[src/rtl/memlcd_frame_scheduler.sv]
// Frame/line sequencer and VCOM polarity generator for the memory-LCD driver path.
// Optional build macro VCOM_SYNC_EN: defer VCOM phase toggles out of the active scan.
//
// state     | meaning
// ----------+---------------------------------------------------------
// IDLE      | scheduler parked, no frame in progress
// WAIT_DATA | waiting for a buffered line and the minimum frame period
// START     | one-cycle frame start pulse, line address cleared
// LINE      | requesting the driver to shift out the current line
// FILL      | waiting for the next line to land in the FIFO
// GAP       | frame finished or abandoned, decide whether to continue
module memlcd_frame_scheduler #(
   parameter int LINES            = 240,
   parameter int MIN_FRAME_CYCLES = 1_666_666,
   parameter int VCOM_HALF        = 50_000_000,
   parameter int LINE_TIMEOUT     = 4096
) (
   input  logic                     i_clk,
   input  logic                     i_reset_n,
   input  logic                     i_enable,
   input  logic                     i_vcom_start,
   input  logic                     i_wfull,
   input  logic                     i_wfull_almost,
   input  logic                     i_rempty,
   input  logic                     i_rempty_almost,
   input  logic                     i_line_done,
   output logic                     o_frame_start,
   output logic                     o_line_req,
   output logic [$clog2(LINES)-1:0] o_line_addr,
   output logic                     o_spi_cts,
   output logic                     o_va,
   output logic                     o_vb,
   output logic                     o_vcom,
   output logic                     o_busy,
   output logic                     o_underrun,
   output logic [7:0]               o_frame_cnt
);

   localparam int AW = $clog2(LINES);
   localparam int PW = $clog2(MIN_FRAME_CYCLES + 1);
   localparam int VW = (VCOM_HALF > 1) ? $clog2(VCOM_HALF) : 1;
   localparam int TW = (LINE_TIMEOUT > 1) ? $clog2(LINE_TIMEOUT) : 1;

   localparam logic [AW-1:0] LAST_LINE  = AW'(LINES - 1);
   localparam logic [PW-1:0] PERIOD_MAX = PW'(MIN_FRAME_CYCLES);
   localparam logic [PW-1:0] PERIOD_OK  = PW'(MIN_FRAME_CYCLES - 1);
   localparam logic [VW-1:0] VCOM_LAST  = VW'(VCOM_HALF - 1);
   localparam logic [TW-1:0] TO_LAST    = TW'(LINE_TIMEOUT - 1);

   typedef enum logic [2:0] {
      IDLE,
      WAIT_DATA,
      START,
      LINE,
      FILL,
      GAP
   } state_t;

   state_t          state;
   state_t          state_nxt;
   logic [PW-1:0]   period_cnt;
   logic [TW-1:0]   timeout_cnt;
   logic [AW-1:0]   line_addr;
   logic [7:0]      frame_cnt;
   logic [VW-1:0]   vcom_cnt;
   logic            vcom_phase;
   logic            vcom_phase_nxt;
   logic            vcom_due;
   logic            vcom_toggle;
   logic            vb_q;
   logic            frame_start_q;
   logic            line_req_q;
   logic            busy_q;
   logic            underrun_q;
   logic            cts_q;
   logic            period_ok;
   logic            last_line;
   logic            frame_done;
   logic            line_adv;
   logic            underrun_hit;

   // Read-side empty is implied by almost-empty, so it never steers the FSM.
   logic unused_rempty;
   assign unused_rempty = i_rempty;

   // A new frame may launch on the edge that completes MIN_FRAME_CYCLES clocks
   // since the previous pulse, giving an exact period when data is always ready.
   assign period_ok    = (period_cnt >= PERIOD_OK);
   assign last_line    = (line_addr == LAST_LINE);
   assign frame_done   = (state == LINE) && i_line_done && last_line;
   assign line_adv     = (state == LINE) && i_line_done && !last_line;
   assign underrun_hit = (state == FILL) && i_rempty_almost && (timeout_cnt == TO_LAST);

   always_comb begin
      state_nxt = state;
      case (state)
         IDLE: begin
            if (i_enable) state_nxt = WAIT_DATA;
         end
         WAIT_DATA: begin
            if (!i_enable)                          state_nxt = IDLE;
            else if (!i_rempty_almost && period_ok) state_nxt = START;
         end
         START: begin
            state_nxt = LINE;
         end
         LINE: begin
            if (i_line_done) state_nxt = last_line ? GAP : FILL;
         end
         FILL: begin
            if (!i_rempty_almost)  state_nxt = LINE;
            else if (underrun_hit) state_nxt = GAP;
         end
         GAP: begin
            state_nxt = i_enable ? WAIT_DATA : IDLE;
         end
         default: begin
            state_nxt = IDLE;
         end
      endcase
   end

   always_ff @(posedge i_clk or negedge i_reset_n) begin
      if (!i_reset_n) begin
         state         <= IDLE;
         frame_start_q <= 1'b0;
         line_req_q    <= 1'b0;
         busy_q        <= 1'b0;
      end else begin
         state         <= state_nxt;
         frame_start_q <= (state_nxt == START);
         line_req_q    <= (state_nxt == LINE);
         busy_q        <= (state_nxt != IDLE);
      end
   end

   always_ff @(posedge i_clk or negedge i_reset_n) begin
      if (!i_reset_n) begin
         period_cnt <= PERIOD_MAX;
      end else if (state_nxt == START) begin
         period_cnt <= '0;
      end else if (period_cnt != PERIOD_MAX) begin
         period_cnt <= period_cnt + PW'(1);
      end
   end

   always_ff @(posedge i_clk or negedge i_reset_n) begin
      if (!i_reset_n) begin
         line_addr <= '0;
      end else if (state_nxt == START) begin
         line_addr <= '0;
      end else if (line_adv) begin
         line_addr <= line_addr + AW'(1);
      end
   end

   // Held at zero outside FILL so every FILL visit starts a fresh budget.
   always_ff @(posedge i_clk or negedge i_reset_n) begin
      if (!i_reset_n) begin
         timeout_cnt <= '0;
      end else if (state != FILL) begin
         timeout_cnt <= '0;
      end else if (timeout_cnt != TO_LAST) begin
         timeout_cnt <= timeout_cnt + TW'(1);
      end
   end

   always_ff @(posedge i_clk or negedge i_reset_n) begin
      if (!i_reset_n) begin
         frame_cnt  <= 8'd0;
         underrun_q <= 1'b0;
      end else begin
         if (frame_done) frame_cnt <= frame_cnt + 8'd1;
         if (!i_enable)         underrun_q <= 1'b0;
         else if (underrun_hit) underrun_q <= 1'b1;
      end
   end

   // Clear-to-send hysteresis: drop near full, re-arm only once the reader has drained.
   always_ff @(posedge i_clk or negedge i_reset_n) begin
      if (!i_reset_n) begin
         cts_q <= 1'b0;
      end else if (i_wfull || i_wfull_almost) begin
         cts_q <= 1'b0;
      end else if (i_rempty_almost) begin
         cts_q <= 1'b1;
      end
   end

   assign vcom_due = i_vcom_start && (vcom_cnt == VCOM_LAST);

`ifdef VCOM_SYNC_EN
   logic vcom_pend;
   logic vcom_safe;

   assign vcom_safe   = (state == IDLE) || (state == WAIT_DATA) || (state == GAP);
   assign vcom_toggle = (vcom_due || vcom_pend) && vcom_safe;

   always_ff @(posedge i_clk or negedge i_reset_n) begin
      if (!i_reset_n) begin
         vcom_pend <= 1'b0;
      end else if (!i_vcom_start || vcom_toggle) begin
         vcom_pend <= 1'b0;
      end else if (vcom_due) begin
         vcom_pend <= 1'b1;
      end
   end
`else
   assign vcom_toggle = vcom_due;
`endif

   assign vcom_phase_nxt = vcom_phase ^ vcom_toggle;

   always_ff @(posedge i_clk or negedge i_reset_n) begin
      if (!i_reset_n) begin
         vcom_cnt   <= '0;
         vcom_phase <= 1'b0;
         vb_q       <= 1'b0;
      end else if (!i_vcom_start) begin
         vcom_cnt   <= '0;
         vcom_phase <= 1'b0;
         vb_q       <= 1'b0;
      end else begin
         vcom_cnt   <= (vcom_cnt == VCOM_LAST) ? '0 : vcom_cnt + VW'(1);
         vcom_phase <= vcom_phase_nxt;
         vb_q       <= ~vcom_phase_nxt;
      end
   end

   assign o_frame_start = frame_start_q;
   assign o_line_req    = line_req_q;
   assign o_line_addr   = line_addr;
   assign o_spi_cts     = cts_q;
   assign o_va          = vcom_phase;
   assign o_vb          = vb_q;
   assign o_vcom        = vcom_phase;
   assign o_busy        = busy_q;
   assign o_underrun    = underrun_q;
   assign o_frame_cnt   = frame_cnt;

endmodule

[config.mk]
export PLATFORM = asap7
export DESIGN_NAME = memlcd_frame_scheduler
export DESIGN_NICKNAME = d
export VERILOG_FILES = /design/src/rtl/memlcd_frame_scheduler.sv
export SDC_FILE = /design/constraint.sdc
export NUM_CORES = 1
export LEC_CHECK = 0
export ABC_CLOCK_PERIOD_IN_PS = 1220
export BUFFER_PORTS_ARGS = -buffer_cell BUFx2_ASAP7_75t_R
export CORE_MARGIN = 2
export CORE_UTILIZATION = 32
export CORNER = WC
export DETAILED_ROUTE_END_ITERATION = 7
export PLACE_DENSITY_LB_ADDON = 0.15
export SETUP_SLACK_MARGIN = 50.0
export SYNTH_ARGS = -nofsm -noshare
export SYNTH_HDL_FRONTEND = slang
export SYNTH_SLANG_ARGS = --single-unit
[constraint.sdc]
# times in ps, capacitances in fF
create_clock -name i_clk -period 1220 [get_ports i_clk]
set_clock_uncertainty 10 [all_clocks]
set_input_delay 0 -clock i_clk [delete_from_list [all_inputs] [get_ports i_clk]]
set_output_delay 0 -clock i_clk [all_outputs]
set_load 2 [all_outputs]
# [Word level (Yosys, flattened, before mapping)]
# Cells that the tools add are included.
[op_classes] addsub=5 magnitude_cmp=1 eq_ne=14 mux=23 n_bitwise=2 n_reduce_logical=16
[op_table] cell="26-bit two-way mux" n=2
[op_table] cell="21-bit two-way mux" n=2
[op_table] cell="26-bit by 1-bit adder with 26-bit output (second input constant)" n=1
[op_table] cell="26-bit equality test (second input constant)" n=1
[op_table] cell="12-bit two-way mux" n=2
[op_table] cell="21-bit by 1-bit adder with 21-bit output (second input constant)" n=1
[op_table] cell="21-bit greater-or-equal comparator (second input constant)" n=1
[op_table] cell="21-bit != test (second input constant)" n=1
[op_table] cell="3-bit two-way mux" n=6
[op_table] cell="3-bit one-hot mux with 6 select lines" n=1
[op_table] cell="8-bit by 1-bit adder with 8-bit output (second input constant)" n=2
[op_table] cell="8-bit two-way mux" n=2
[op_table] cell="12-bit by 1-bit adder with 12-bit output (second input constant)" n=1
[op_table] cell="12-bit equality test (second input constant)" n=1
[op_table] cell="3-bit by 2-bit equality test with 1-bit output (second input constant)" n=4
[op_table] cell="12-bit != test (second input constant)" n=1
[op_table] cell="8-bit equality test (second input constant)" n=1
[op_table] cell="1-bit two-way mux" n=8
[op_table] cell="2-bit nonzero test" n=4
[op_table] cell="1-bit logical AND" n=7
[op_table] cell="3-bit equality test (second input constant)" n=2
[op_table] cell="3-bit by 1-bit equality test with 1-bit output (second input constant)" n=1
[op_table] cell="3-bit logical NOT" n=1
[op_table] cell="3-bit != test (second input constant)" n=1
[op_table] cell="6 further kinds" n=7
[totals] register_bits=85 inputBits=9 out_inout_bits=24 wordCells=74

# [Depth between registers and ports, before layout]
# Gate-level depths: netlist of the first run.
[logic_depth] depth_word=8 depth_mapped=8 mapped_depth_nobuf=6

# [Least setup slack after synthesis of the first run]
# Ideal clock, no wire load.
[synth_timing] path_type="register -> register" from="register vcom_cnt[0]" to="register vcom_cnt[24]" setup_time_ps=34.0 t_arrival_ps=472.3 required_time_ps=1176.0 setup_slack_ps=703.7 path_stages_with_launch=7 n_path_buf=1 synth_period_minus_slack_ps=516.3 cell_sequence="DFFASRHQNx1 > OR5x2 > OR4x1 > BUFx6f > OR4x2 > XOR2x2 > AND2x2"
[synth_via] elab_chain_cells=3 elab_cells_between_ends=4 classes_between="add/sub (1); eq/ne (1); mux (2)"
[synth_rtl] element="start, declared" line="65" text="logic [VW-1:0] vcom_cnt;"
[synth_rtl] element="start signal, assigned" line="224" text="vcom_cnt <= (vcom_cnt == VCOM_LAST) ? '0 : vcom_cnt + VW'(1);"
[synth_rtl] element="26-bit by 1-bit adder with 26-bit output or 26-bit equality test (tied branches)" line="224"
[synth_rtl] element="26-bit two-way mux *" line="224"
[synth_rtl] element="26-bit two-way mux *" line="219" text="end else if (!i_vcom_start) begin"
# Mark *: on every way between the ends. The rest lies on a longest branch, timed or not.
# A chain may end at the register's enable or synchronous reset.

# [Final worst setup path of the first run]
[layout_timing] from="register period_cnt[12]" to="register state[1]"
[layout_via] elab_chain_cells=5
[layout_rtl] element="start, declared" line="61" text="logic [PW-1:0] period_cnt;"
[layout_rtl] element="start signal, assigned" line="143" text="period_cnt <= period_cnt + PW'(1);"
[layout_rtl] element="21-bit greater-or-equal comparator" line="88" text="assign period_ok = (period_cnt >= PERIOD_OK);"
[layout_rtl] element="1-bit logical AND" line="102" text="else if (!i_rempty_almost && period_ok) state_nxt = START;"
[layout_rtl] element="3-bit two-way mux" line="102"
[layout_rtl] element="3-bit two-way mux" line="101" text="if (!i_enable) state_nxt = IDLE;"
[layout_rtl] element="3-bit one-hot mux with 6 select lines" line="96" text="case (state)"
[layout_rtl] element="via state_nxt[1]" line="60" text="state_t state_nxt;"
[layout_rtl] element="end signal, assigned" line="130" text="state <= state_nxt;"
[layout_rtl] element="end, declared" line="59" text="state_t state;"
# The timed path passes the listed nets, and every way through them passes these cells.

==> results of run 1 <==
-- layer usage --
layer  up-vias  wire length [um]  track usage, %
M1        1586                 -               -
M2        2380               481            10.0
M3         140               563            8.47
M4          30                67            1.63
M5           0                27            1.16
M6           0                 0               0
M7           -                 0               0
-- registers in the layout, summed over array words and instances, names as in the netlist --
| register | cells |
|---|---|
| o_busy | 1 |
| o_spi_cts | 1 |
| o_frame_start | 1 |
| o_va | 1 |
| timeout_cnt | 12 |
| o_frame_cnt | 8 |
| o_vb | 1 |
| o_underrun | 1 |
| o_line_addr | 8 |
| state | 3 |
| period_cnt | 21 |
| vcom_cnt | 26 |
| o_line_req | 1 |
-- how the worst max path moves through the flow --
stage,from,to,slack (ps),cells after the start
2_1_floorplan,vcom_cnt[0]$_DFF_PN0_,vcom_cnt[24]$_DFF_PN0_,704,6
3_3_place_gp,period_cnt[12]$_DFFE_PN0P_,state[1]$_DFF_PN0_,643,7
3_5_place_dp,period_cnt[12]$_DFFE_PN0P_,state[1]$_DFF_PN0_,642,7
4_1_cts,period_cnt[12]$_DFFE_PN0P_,state[1]$_DFF_PN0_,637,7
5_1_grt,period_cnt[12]$_DFFE_PN0P_,state[1]$_DFF_PN0_,619,7
6_report,period_cnt[12]$_DFFE_PN0P_,state[1]$_DFF_PN0_,637,7
-- Yosys cell counts (2+ instances only) --
library cell | count | share of area, %
NOR2x1 | 6 | 0.83
BUFx2 | 11 | 1.3
AND4x1 | 3 | 0.48
OR4x2 | 3 | 0.55
OA31x2 | 3 | 1.0
AND3x1 | 41 | 5.7
XNOR2x1 | 2 | 0.55
XOR2x2 | 15 | 3.8
OR3x1 | 32 | 4.4
OA211x2 | 5 | 0.92
AO21x1 | 11 | 1.5
INVx1 | 38 | 2.6
AOI21x1 | 5 | 0.92
OR5x1 | 10 | 1.8
OR4x1 | 23 | 3.7
AND2x2 | 21 | 2.9
NAND2x1 | 28 | 3.9
DFFASRHQNx1 | 85 | 51
XNOR2x2 | 12 | 3.0
OR2x2 | 20 | 2.8
AND3x2 | 2 | 0.32
BUFx3 | 4 | 0.55
OAI21x1 | 19 | 3.5
-- report_power, final --
| part | internal [mW] | switching, mW |
|---|---|---|
| clock network | 0.0177 | 0.0224 |
| logic | 0.00272 | 0.00474 |
| registers | 0.0402 | 0.000677 |
-- logic make-up after synthesis --
logic type | Yosys count | share of synthesized area, %
AOI/OAI and AO/OA | 46 | 8.58
xor gates and xnor gates | 29 | 7.40
buffers and inverters | 55 | 4.77
DFF | 85 | 51.0
other | 1 | 0.0692
and+or+nand+nor | 193 | 28.2
-- stage by stage --
| step | setup slack [ps] | util, % | std cells |
|---|---|---|---|
| 2_1_floorplan | 704 | - | 493 |
| 3_3_place_gp | 643 | 36.9 | 612 |
| 3_5_place_dp | 642 | 36.9 | 612 |
| 4_1_cts | 637 | 38.7 | 652 |
| 5_1_grt | 619 | 38.8 | 653 |
| 6_report | 637 | 38.8 | 653 |
-- worst max-delay path: stages (launching register included) --
cell	delay, ps
DFFASRHQNx1	140
OA31x2	69
OR5x1	80
OA21x2	42
OR3x1	40
BUFx2	77
INVx2	51
OR2x2	44
-- cell type report --
class | count | share of cell area [%]
tie cells | 85 | 4.98
clock buffers | 12 | 1.87
multi-input cells | 268 | 37.4
repair buffers | 58 | 5.84
well taps | 102 | 3.98
clock inverters | 4 | 0.468
flip-flops and latches | 85 | 43.1
inverters | 39 | 2.30
-- timing repair --
action                     4_1_cts  5_1_grt
hold buffers                    24        1
hold endpoints to repair        74        1
setup endpoints to repair        0        0
-- layout by cell type (no fill, tap or decap), drive strengths merged, types with 5 or more instances in the layout --
cell / instances
DFFASRHQN: 85
TIEHI: 85
BUF: 70
AND3: 43
INV: 43
OR3: 32
NAND2: 28
OR4: 26
AND2: 21
OR2: 21
OAI21: 19
XOR2: 15
XNOR2: 14
AO21: 11
OR5: 11
NOR2: 6
OA211: 5
AOI21: 5
==> metrics.yaml, run 1 <==
timing:
  setup_viol: 0
  rsz0062_at_grt: "false"
  final_hold_viol_count: 0
  tightest_slew_ps: 206
  fmax_mhz: 1710
  final.min_clock_period_ps: 583
  slew_headroom_pct: 35.7
  whs_ps: 8.96
  setup_tns_ps: 0
  post-route-period-util_pct: 47.8
  slew_viol_final: 0
final_layout:
  area.growth.synth_to_final_pct: 18.1
  final_layout_size_suffix_gt1_share_pct: 28.9
  fin_nets: 555
  multi_input_area_um2: 27.9
  num_antenna_cells: 0
  regArea_um2: 32.2
  fin_area_um2: 74.7
  fillers: 946
clock_network:
  cts_root_buf: "BUFx4"
  clk_pin_slew_ps: 40
  insertion_delay_ps: 94
  cts_tree: "done"
  htree_levels: 3
  postCtsSetupBuffers: 0
  cts_max_path_buffers: 2
  cts_buffers: 9
  clkSinkCount: 85
flow_run:
  max-cap-violations: 0
place:
  dp_hpwl_um: 768
  placed_area_um2: 71.0
  io_buffers: 31
  gp_congestion: 0.541
worst_hold_path:
  holdCritStartpoint: "i_rempty_almost"
  holdPathEnd: "o_line_req$_DFF_PN0_"
  hold_path_depth: 5
  hold_class: "input pin to flip-flop"
routing:
  drt-pass1-iter-count: 4
  drtAntennaViolNets: 0
  wl_per_cell_um: 1.75
  drtIter0Drc: 78
  num_vias: 4136
  drc: 0
  routed_via_density: 6.33
  finalWirelength_um: 1140
synthesis:
  syn_inst: 409
  synth_cell_types: 33
  syn_area_per_cell_um2: 0.155
  async_flop_share_pct: 100
  yosysWarnings: 1
  ys.flop_type: "DFFASRHQNx1"
  syn_area_um2: 63.2
  ys_ff_latch: 85
  seq_area_frac_synth_pct: 51.0
power:
  ir_drop_mv: 0.477
  powerDensity_nw_per_um2: 1190
  power_mw: 0.0892
  power_leakage_nw: 743
worst_setup_path:
  crit_arrival_ps: 640
  cp.required_ps: 1277
  r2r_slack_ps: 637
  worst-path-max-fanout: 28
  r2r_cells: 7
  critPathCaptureType: "flip-flop"
  start_kind: "flip-flop"
  crit-reg2reg-capture: "state[1]$_DFF_PN0_"
  path_class: "flip-flop to flip-flop"
  r2r_start: "period_cnt[12]$_DFFE_PN0P_"
outcome:
  status: "completed"
die:
  rows: 51
  ioPinCount: 33
  die_x_um: 18.1
  core_area_um2: 193
  dieArea_um2: 326
  die_y_um: 18.1
  initial_core_util_pct: 32.8
global_route:
  grt.overflow.total: 0
  grt_pass1_wl_um: 1870
  groute.usage.overall_pct: 4.36
  grt_pass1_vias: 3799
  grt_max_degree: 57
(Power assumes the default switching activity.)
==> run 2, diff against run 1 <==
Settings changed: ABC_AREA from default to 1, ABC_CLOCK_PERIOD_IN_PS 1220 to 590.
Clock period 1220 ps to 590 ps, I/O delays scaled along.
==> run 2 against run 1 <==
Die area rose by 10%; clock power rose by 99%; critical path type unchanged; via count rose by 6.6%.
==> metrics.yaml, run 2 <==
synthesis:
  syn_area_per_cell_um2: 0.146  # -5.7%
  syn_inst: 492  # +20%
  synth_top_area_share_pct: 44.9  # -6.0 points
  ys_ff_latch: 85  # unchanged
  seq_area_frac_synth_pct: 44.9  # -6.0 points
  synth_top_area_cell: "DFFASRHQNx1"
  async_flop_share_pct: 100  # unchanged
  synth.most_common_cell: "DFFASRHQNx1"
  netlist_top_cells_count: "DFFASRHQNx1, INVx1, NAND2x1"
  yosysWarnings: 1  # unchanged
  syn_area_um2: 71.7  # +13%
  ys.flop_type: "DFFASRHQNx1"
  synth_area_leaders: "DFFASRHQNx1, NAND2x1, NOR2x1, XOR2x2, INVx1"
  synth_cell_types: 39  # +18%
timing:
  post-route-period-util_pct: 82.2  # +34 points
  rsz0062_at_grt: "false"
  final_hold_viol_count: 0  # unchanged
  setup_tns_ps: 0  # unchanged
  tightest_slew_ps: 175  # -31.0 ps
  final.min_clock_period_ps: 485  # -98.3 ps
  fmax_mhz: 2060  # +20%
  slew_viol_final: 0  # unchanged
  setup_viol: 0  # unchanged
  slew_headroom_pct: 45.4  # +9.7 points
place:
  io_buffers: 31  # unchanged
  dp_hpwl_um: 902  # +17%
  dp_cells: 709  # +16%
  gp_congestion: 0.524  # -3.1%
power:
  ir_drop_mv: 0.657  # +38%
  powerDensity_nw_per_um2: 2560  # +110%
  power_mw: 0.214  # +140%
  power_leakage_nw: 855  # +15%
outcome:
  status: "completed"
routing:
  wl_m2_um: 574  # +19%
  wl_per_cell_um: 1.66  # -4.7%
  drt-pass1-iter-count: 3  # -1
  routed_via_density: 5.87  # -7.4%
  num_vias: 4407  # +6.6%
  wl_m4_um: 56  # -16%
  drc: 0  # unchanged
  drtAntennaViolNets: 0  # unchanged
  wl_m3_um: 592  # +5.2%
  routed.top_layer: "M5"
  finalWirelength_um: 1250  # +9.6%
  drtIter0Drc: 66  # -15%
die:
  rows: 54  # +5.9%
  die_y_um: 19.0  # +5.1%
  initial_core_util_pct: 33.0  # +0.18 points
  die_x_um: 19.0  # +5.1%
  dieArea_um2: 360  # +10%
  core_area_um2: 217  # +13%
  ioPinCount: 33  # unchanged
clock_network:
  cts_buffers: 9  # unchanged
  holdBufCountCts: 26  # +8.3%
  cts_tree: "done"
  clkSinkCount: 85  # unchanged
  htree_levels: 3  # unchanged
  cts_max_path_buffers: 2  # unchanged
  postCtsSetupBuffers: 0  # unchanged
  cts_root_buf: "BUFx4"
  insertion_delay_ps: 96  # about the same
  clk_pin_slew_ps: 41  # about the same
final_layout:
  fin_nets: 648  # +17%
  final_layout_size_suffix_gt1_share_pct: 26.1  # -2.7 points
  final_cell_mix: "DFFASRHQNx1, TIEHIx1, INVx1"
  largest_reg_flops: 26  # unchanged
  top_regs: "vcom_cnt: 26 flops, period_cnt: 21 flops, timeout_cnt: 12 flops"
  largest-register: "vcom_cnt"
  layout.cells.non_filler: 751  # +15%
  area.growth.synth_to_final_pct: 16.8
  num_antenna_cells: 0  # unchanged
  finalCoreUtilization_pct: 38.6  # -0.21 points
worst_setup_path:
  r2r_slack_ps: 105  # -532 ps
  crit-reg2reg-capture: "o_line_addr[2]$_DFFE_PN0P_"
  cp.required_ps: 647  # -629 ps
  path_class: "flip-flop to flip-flop"
  crit_arrival_ps: 542  # -98 ps
  r2r_cells: 9  # +2
  critPathCaptureType: "flip-flop"
  r2r_start: "period_cnt[15]$_DFFE_PN0P_"
  start_kind: "flip-flop"
  worst-path-max-fanout: 14  # -50%
global_route:
  grt_pass1_vias: 4232  # +11%
  grt_max_degree: 51  # -11%
  groute.usage.overall_pct: 4.37  # +0.0087 points
  grt.overflow.total: 0  # unchanged
  grt_pass1_wl_um: 2080  # +11%
worst_hold_path:
  hold_class: "input pin to flip-flop"
  hold_path_depth: 5  # unchanged
  holdPathEnd: "vcom_cnt[14]$_DFF_PN0_"
  holdCritStartpoint: "i_vcom_start"
flow_run:
  max-cap-violations: 0  # unchanged
run 2: cell count changes in the layout (fill, tap and decap cells not counted), moves of 14 or more:
cell and delta:
OR4x1 -20, INVx1 +29, NAND2x1 +36, OR3x1 -22
OR2x2 -18, AO21x1 +14, NOR2x1 +50
run 2: power by group:
| group | internal [mW] | switching, mW |
|---|---|---|
| clock network | 0.0336 | 0.0461 |
| logic | 0.0153 | 0.0227 |
| registers | 0.0913 | 0.00453 |
| total | 0.140 | 0.0733 |
run 2: critical path: stages (launching register included):
cell	delay (ps)
DFFASRHQNx1	118
INVx1	27
NOR2x1	20
NAND2x1	24
NOR2x1	30
NAND3x1	33
AOI21x1	38
NAND2x2	66
BUFx6f	51
AND3x1	38
run 2: worst max path at each step:
stage	cells after the start	startpoint	end
global placement	9	period_cnt[15]$_DFFE_PN0P_	o_line_addr[1]$_DFFE_PN0P_
finish	9	period_cnt[15]$_DFFE_PN0P_	o_line_addr[2]$_DFFE_PN0P_
detailed placement	9	period_cnt[12]$_DFFE_PN0P_	period_cnt[1]$_DFFE_PN1P_
CTS	9	period_cnt[15]$_DFFE_PN0P_	o_line_addr[2]$_DFFE_PN0P_
floorplan	8	state[2]$_DFF_PN0_	o_line_addr[7]$_DFFE_PN0P_
global route	9	period_cnt[12]$_DFFE_PN0P_	o_line_addr[0]$_DFFE_PN0P_
run 2: cell families after synthesis:
kind of cell / synth area share [%]
AO/OA/AOI/OAI: 10.1
XOR/XNOR: 5.39
flip-flops: 44.9
other: 0.0610
buffers and inverters: 6.44
AND/OR/NAND/NOR: 33.1
run 2: layout make-up:
class                   count  area [um^2]
fillers                  1124          133
multi-input cells         319         34.9
flip-flops and latches     85         32.2
repair buffers             60         4.59
tie cells                  85         3.72
inverters                  79         3.69
well taps                 108         3.15
clock buffers              12         1.34
clock inverters             3        0.248
run 2: routing by layer:
metal	up-vias	track usage, %
M7	-	0
M5	0	1.42
M4	25	1.03
M2	2510	10.5
M3	122	8.34
M6	0	0
M1	1750	-
run 2: per-stage QoR:
stage	cell area [um^2]	setup slack [ps]	hold slack [ps]
finish	83.8	105	7.40
detailed placement	80.2	107	5.47
CTS	83.7	99.1	0.594
global placement	80.2	106	5.01
floorplan	75.4	161	-52.8
global route	83.8	80.7	6.08
==> run 3, diff against run 2 <==
Settings changed: ABC_AREA 1 to 0, ABC_CLOCK_PERIOD_IN_PS 590 to 480.
Clock period 590 ps to 480 ps, I/O delays scaled along.
==> run 3 against run 2 <==
The run now ends with setup timing unresolved; final area decreased by 1.5%; sequential share of layout area is 0.59 points higher; critical path type unchanged; die area decreased by 9.4%; combinational power down 45%; first-iteration DRC count rose by 24%; sequential power rose by 8%; clock-buffer cell count unchanged; cell count down 1.5%; largest cell class is now flip-flops and latches; via count increased by 2.0%.
==> metrics.yaml, run 3 (same netlist as run 1, synthesis figures left out) <==
worst_setup_path:
  critPathCaptureType: "flip-flop"
  critPathLaunch: "vcom_cnt[0]$_DFF_PN0_"
  cp.required_ps: 541  # -106 ps
  worst-path-max-fanout: 5  # -9
  crit-reg2reg-capture: "vcom_cnt[24]$_DFF_PN0_"
  r2r_slack_ps: -2  # -107 ps
  cp-endpoint: "vcom_cnt[24]$_DFF_PN0_"
  r2r_start: "vcom_cnt[0]$_DFF_PN0_"
  crit_arrival_ps: 543  # about the same
  start_kind: "flip-flop"
  path_class: "flip-flop to flip-flop"
  r2r_cells: 5  # -4
routing:
  drt-pass1-iter-count: 4  # +1
  drtIter0Drc: 82  # +24%
  finalWirelength_um: 1240  # -0.80%
  routed_via_density: 6.07  # +3.5%
  drtAntennaViolNets: 0  # unchanged
  drc: 0  # unchanged
  wl_per_cell_um: 1.68  # +0.67%
  num_vias: 4494  # +2.0%
die:
  die_x_um: 18.1  # -4.8%
  rows: 51  # -5.6%
  dieArea_um2: 326  # -9.4%
  die_y_um: 18.1  # -4.8%
  ioPinCount: 33  # unchanged
  core_area_um2: 193  # -11%
  initial_core_util_pct: 32.8  # -0.18 points
final_layout:
  largest-register: "vcom_cnt"
  num_antenna_cells: 0  # unchanged
  final_common_cell: "BUFx2"
  final_cell_mix: "BUFx2, DFFASRHQNx1, TIEHIx1"
  largest_reg_flops: 26  # unchanged
  fin_area_um2: 82.6  # -1.5%
  layout.cells.non_filler: 740  # -1.5%
  fin_nets: 642  # -0.93%
  final_layout_size_suffix_gt1_share_pct: 39.3  # +13 points
  fillers: 967  # -14%
  area.growth.synth_to_final_pct: 30.6
  top_regs: "vcom_cnt: 26 flops, period_cnt: 21 flops, timeout_cnt: 12 flops"
timing:
  setup_slack_ps: -2.02  # -107 ps
  rsz0062_at_grt: "true"
  fmax_mhz: 2070  # +0.59%
  final_hold_viol_count: 0  # unchanged
  slew_headroom_pct: 56.4  # +11 points
  post-route-period-util_pct: 100  # +18 points
  slew_viol_final: 0  # unchanged
  setup_tns_ps: -4.18  # -4.18 ps
  tightest_slew_ps: 140  # -35.0 ps
  setup_viol: 3  # +3
  final.min_clock_period_ps: 482  # -2.84 ps
power:
  power_leakage_nw: 941  # +10%
  ir_drop_mv: 1.24  # +88%
  p_comb_share_pct: 9.2  # -8.8 points
  sw_frac_of_total_pct: 31.2  # -3.0 points
  p_switching_mw: 0.0714  # -2.6%
  powerDensity_nw_per_um2: 2770  # +8.3%
  power_mw: 0.229  # +6.7%
  p_int_mw: 0.156  # +12%
  power_frac_seq_pct: 45.4  # +0.6 points
  clkPwrFrac_pct: 45.4  # +8.2 points
worst_hold_path:
  hold_class: "input pin to flip-flop"
global_route:
  grt.overflow.total: 0  # unchanged
  grt_pass1_vias: 4232  # unchanged
  grt_pass1_wl_um: 2010  # -3.4%
  grt_max_degree: 45  # -12%
  groute.usage.overall_pct: 4.69  # +0.32 points
clock_network:
  insertion_delay_ps: 95  # about the same
  cts_tree: "done"
  cts_root_buf: "BUFx4"
  clkSinkCount: 85  # unchanged
  cts_max_path_buffers: 2  # unchanged
  htree_levels: 3  # unchanged
  cts_buffers: 9  # unchanged
  clk_pin_slew_ps: 39  # about the same
place:
  placed_area_um2: 74.6  # -6.9%
  dp_cells: 660  # -6.9%
  dp_hpwl_um: 867  # -3.9%
  gp_congestion: 0.549  # +4.8%
  io_buffers: 31  # unchanged
flow_run:
  max-cap-violations: 0  # unchanged
outcome:
  failed_checks: "setup timing"
  status: "finished with violations"
[run 3: changes by cell type in the layout (fill, tap and decap cells not counted), moves of 20 or more]
cell | before | now
BUFx2 | 57 | 115
NAND2x1 | 64 | 27
OR4x1 | 3 | 23
INVx1 | 67 | 38
NOR2x1 | 56 | 5
OR3x1 | 10 | 30
[run 3: how the worst min path moves through the flow]
stage | from | endpoint | slack (ps) | depth (start not counted)
CTS | i_reset_n | o_frame_cnt[6]$_DFFE_PN0P_ | 0.3 | 5
global route | i_rempty_almost | o_underrun$_DFFE_PN0P_ | 0.4 | 5
global placement | i_wfull | o_spi_cts$_DFFE_PN0P_ | 5 | 2
finish | i_rempty_almost | o_line_req$_DFF_PN0_ | 5 | 5
detailed placement | i_wfull | o_spi_cts$_DFFE_PN0P_ | 6 | 2
floorplan | i_reset_n | period_cnt[10]$_DFFE_PN1P_ | -53 | 0
[run 3: power groups by stage]
stage / combinational, mW / clock, mW / sequential (mW)
6_report: 0.0211 / 0.104 / 0.104
4_1_cts: 0.0211 / 0.107 / 0.104
3_3_place_gp: 0.0181 / 0 / 0.107
3_5_place_dp: 0.0182 / 0 / 0.107
2_1_floorplan: 0.0105 / 0 / 0.107
5_1_grt: 0.0226 / 0.112 / 0.104
[run 3: worst max-delay path, stage by stage, from the launching register on]
cell and delay [ps]:
DFFASRHQNx1 99, OR5x2 96, OR4x2 86, OR4x2 85, XOR2x2 54, AND2x2 28
[run 3: layout make-up]
class / instances / area (um^2) / area share (%)
Sequential cell: 85 / 32.2 / 39.0
Multi-Input combinational cell: 269 / 28.6 / 34.6
Timing Repair Buffer: 144 / 11.5 / 13.9
Tie cell: 85 / 3.72 / 4.50
Tap cell: 102 / 2.97 / 3.60
Inverter: 39 / 1.76 / 2.14
Clock buffer: 12 / 1.44 / 1.75
Clock inverter: 4 / 0.365 / 0.442
[run 3: metal layers]
metal	wire length, um	part of all wire [%]	global-route usage (%)
M3	631	51	9.65
M4	73	5.9	1.85
M7	0	0	0
M2	510	41	10.3
M6	0	0	0
M5	24	1.9	1.04
[run 3: what timing repair did]
action,CTS,global route
pin swaps,37,26
hold buffers,25,1
setup endpoints to repair,60,63
setup buffers,25,11
hold endpoints to repair,62,4
cloned,1,1
[run 3: metrics by stage]
step                      hold slack [ps]  util [%]  setup slack (ps)
final                                4.58      42.9             -2.02
after global placement               4.50      38.7             -14.0
after global routing                0.446      42.9             -10.9
after detailed placement             6.04      38.7             -17.6
after CTS                           0.276      42.0             -1.24
after floorplan                     -52.8         -             -31.7
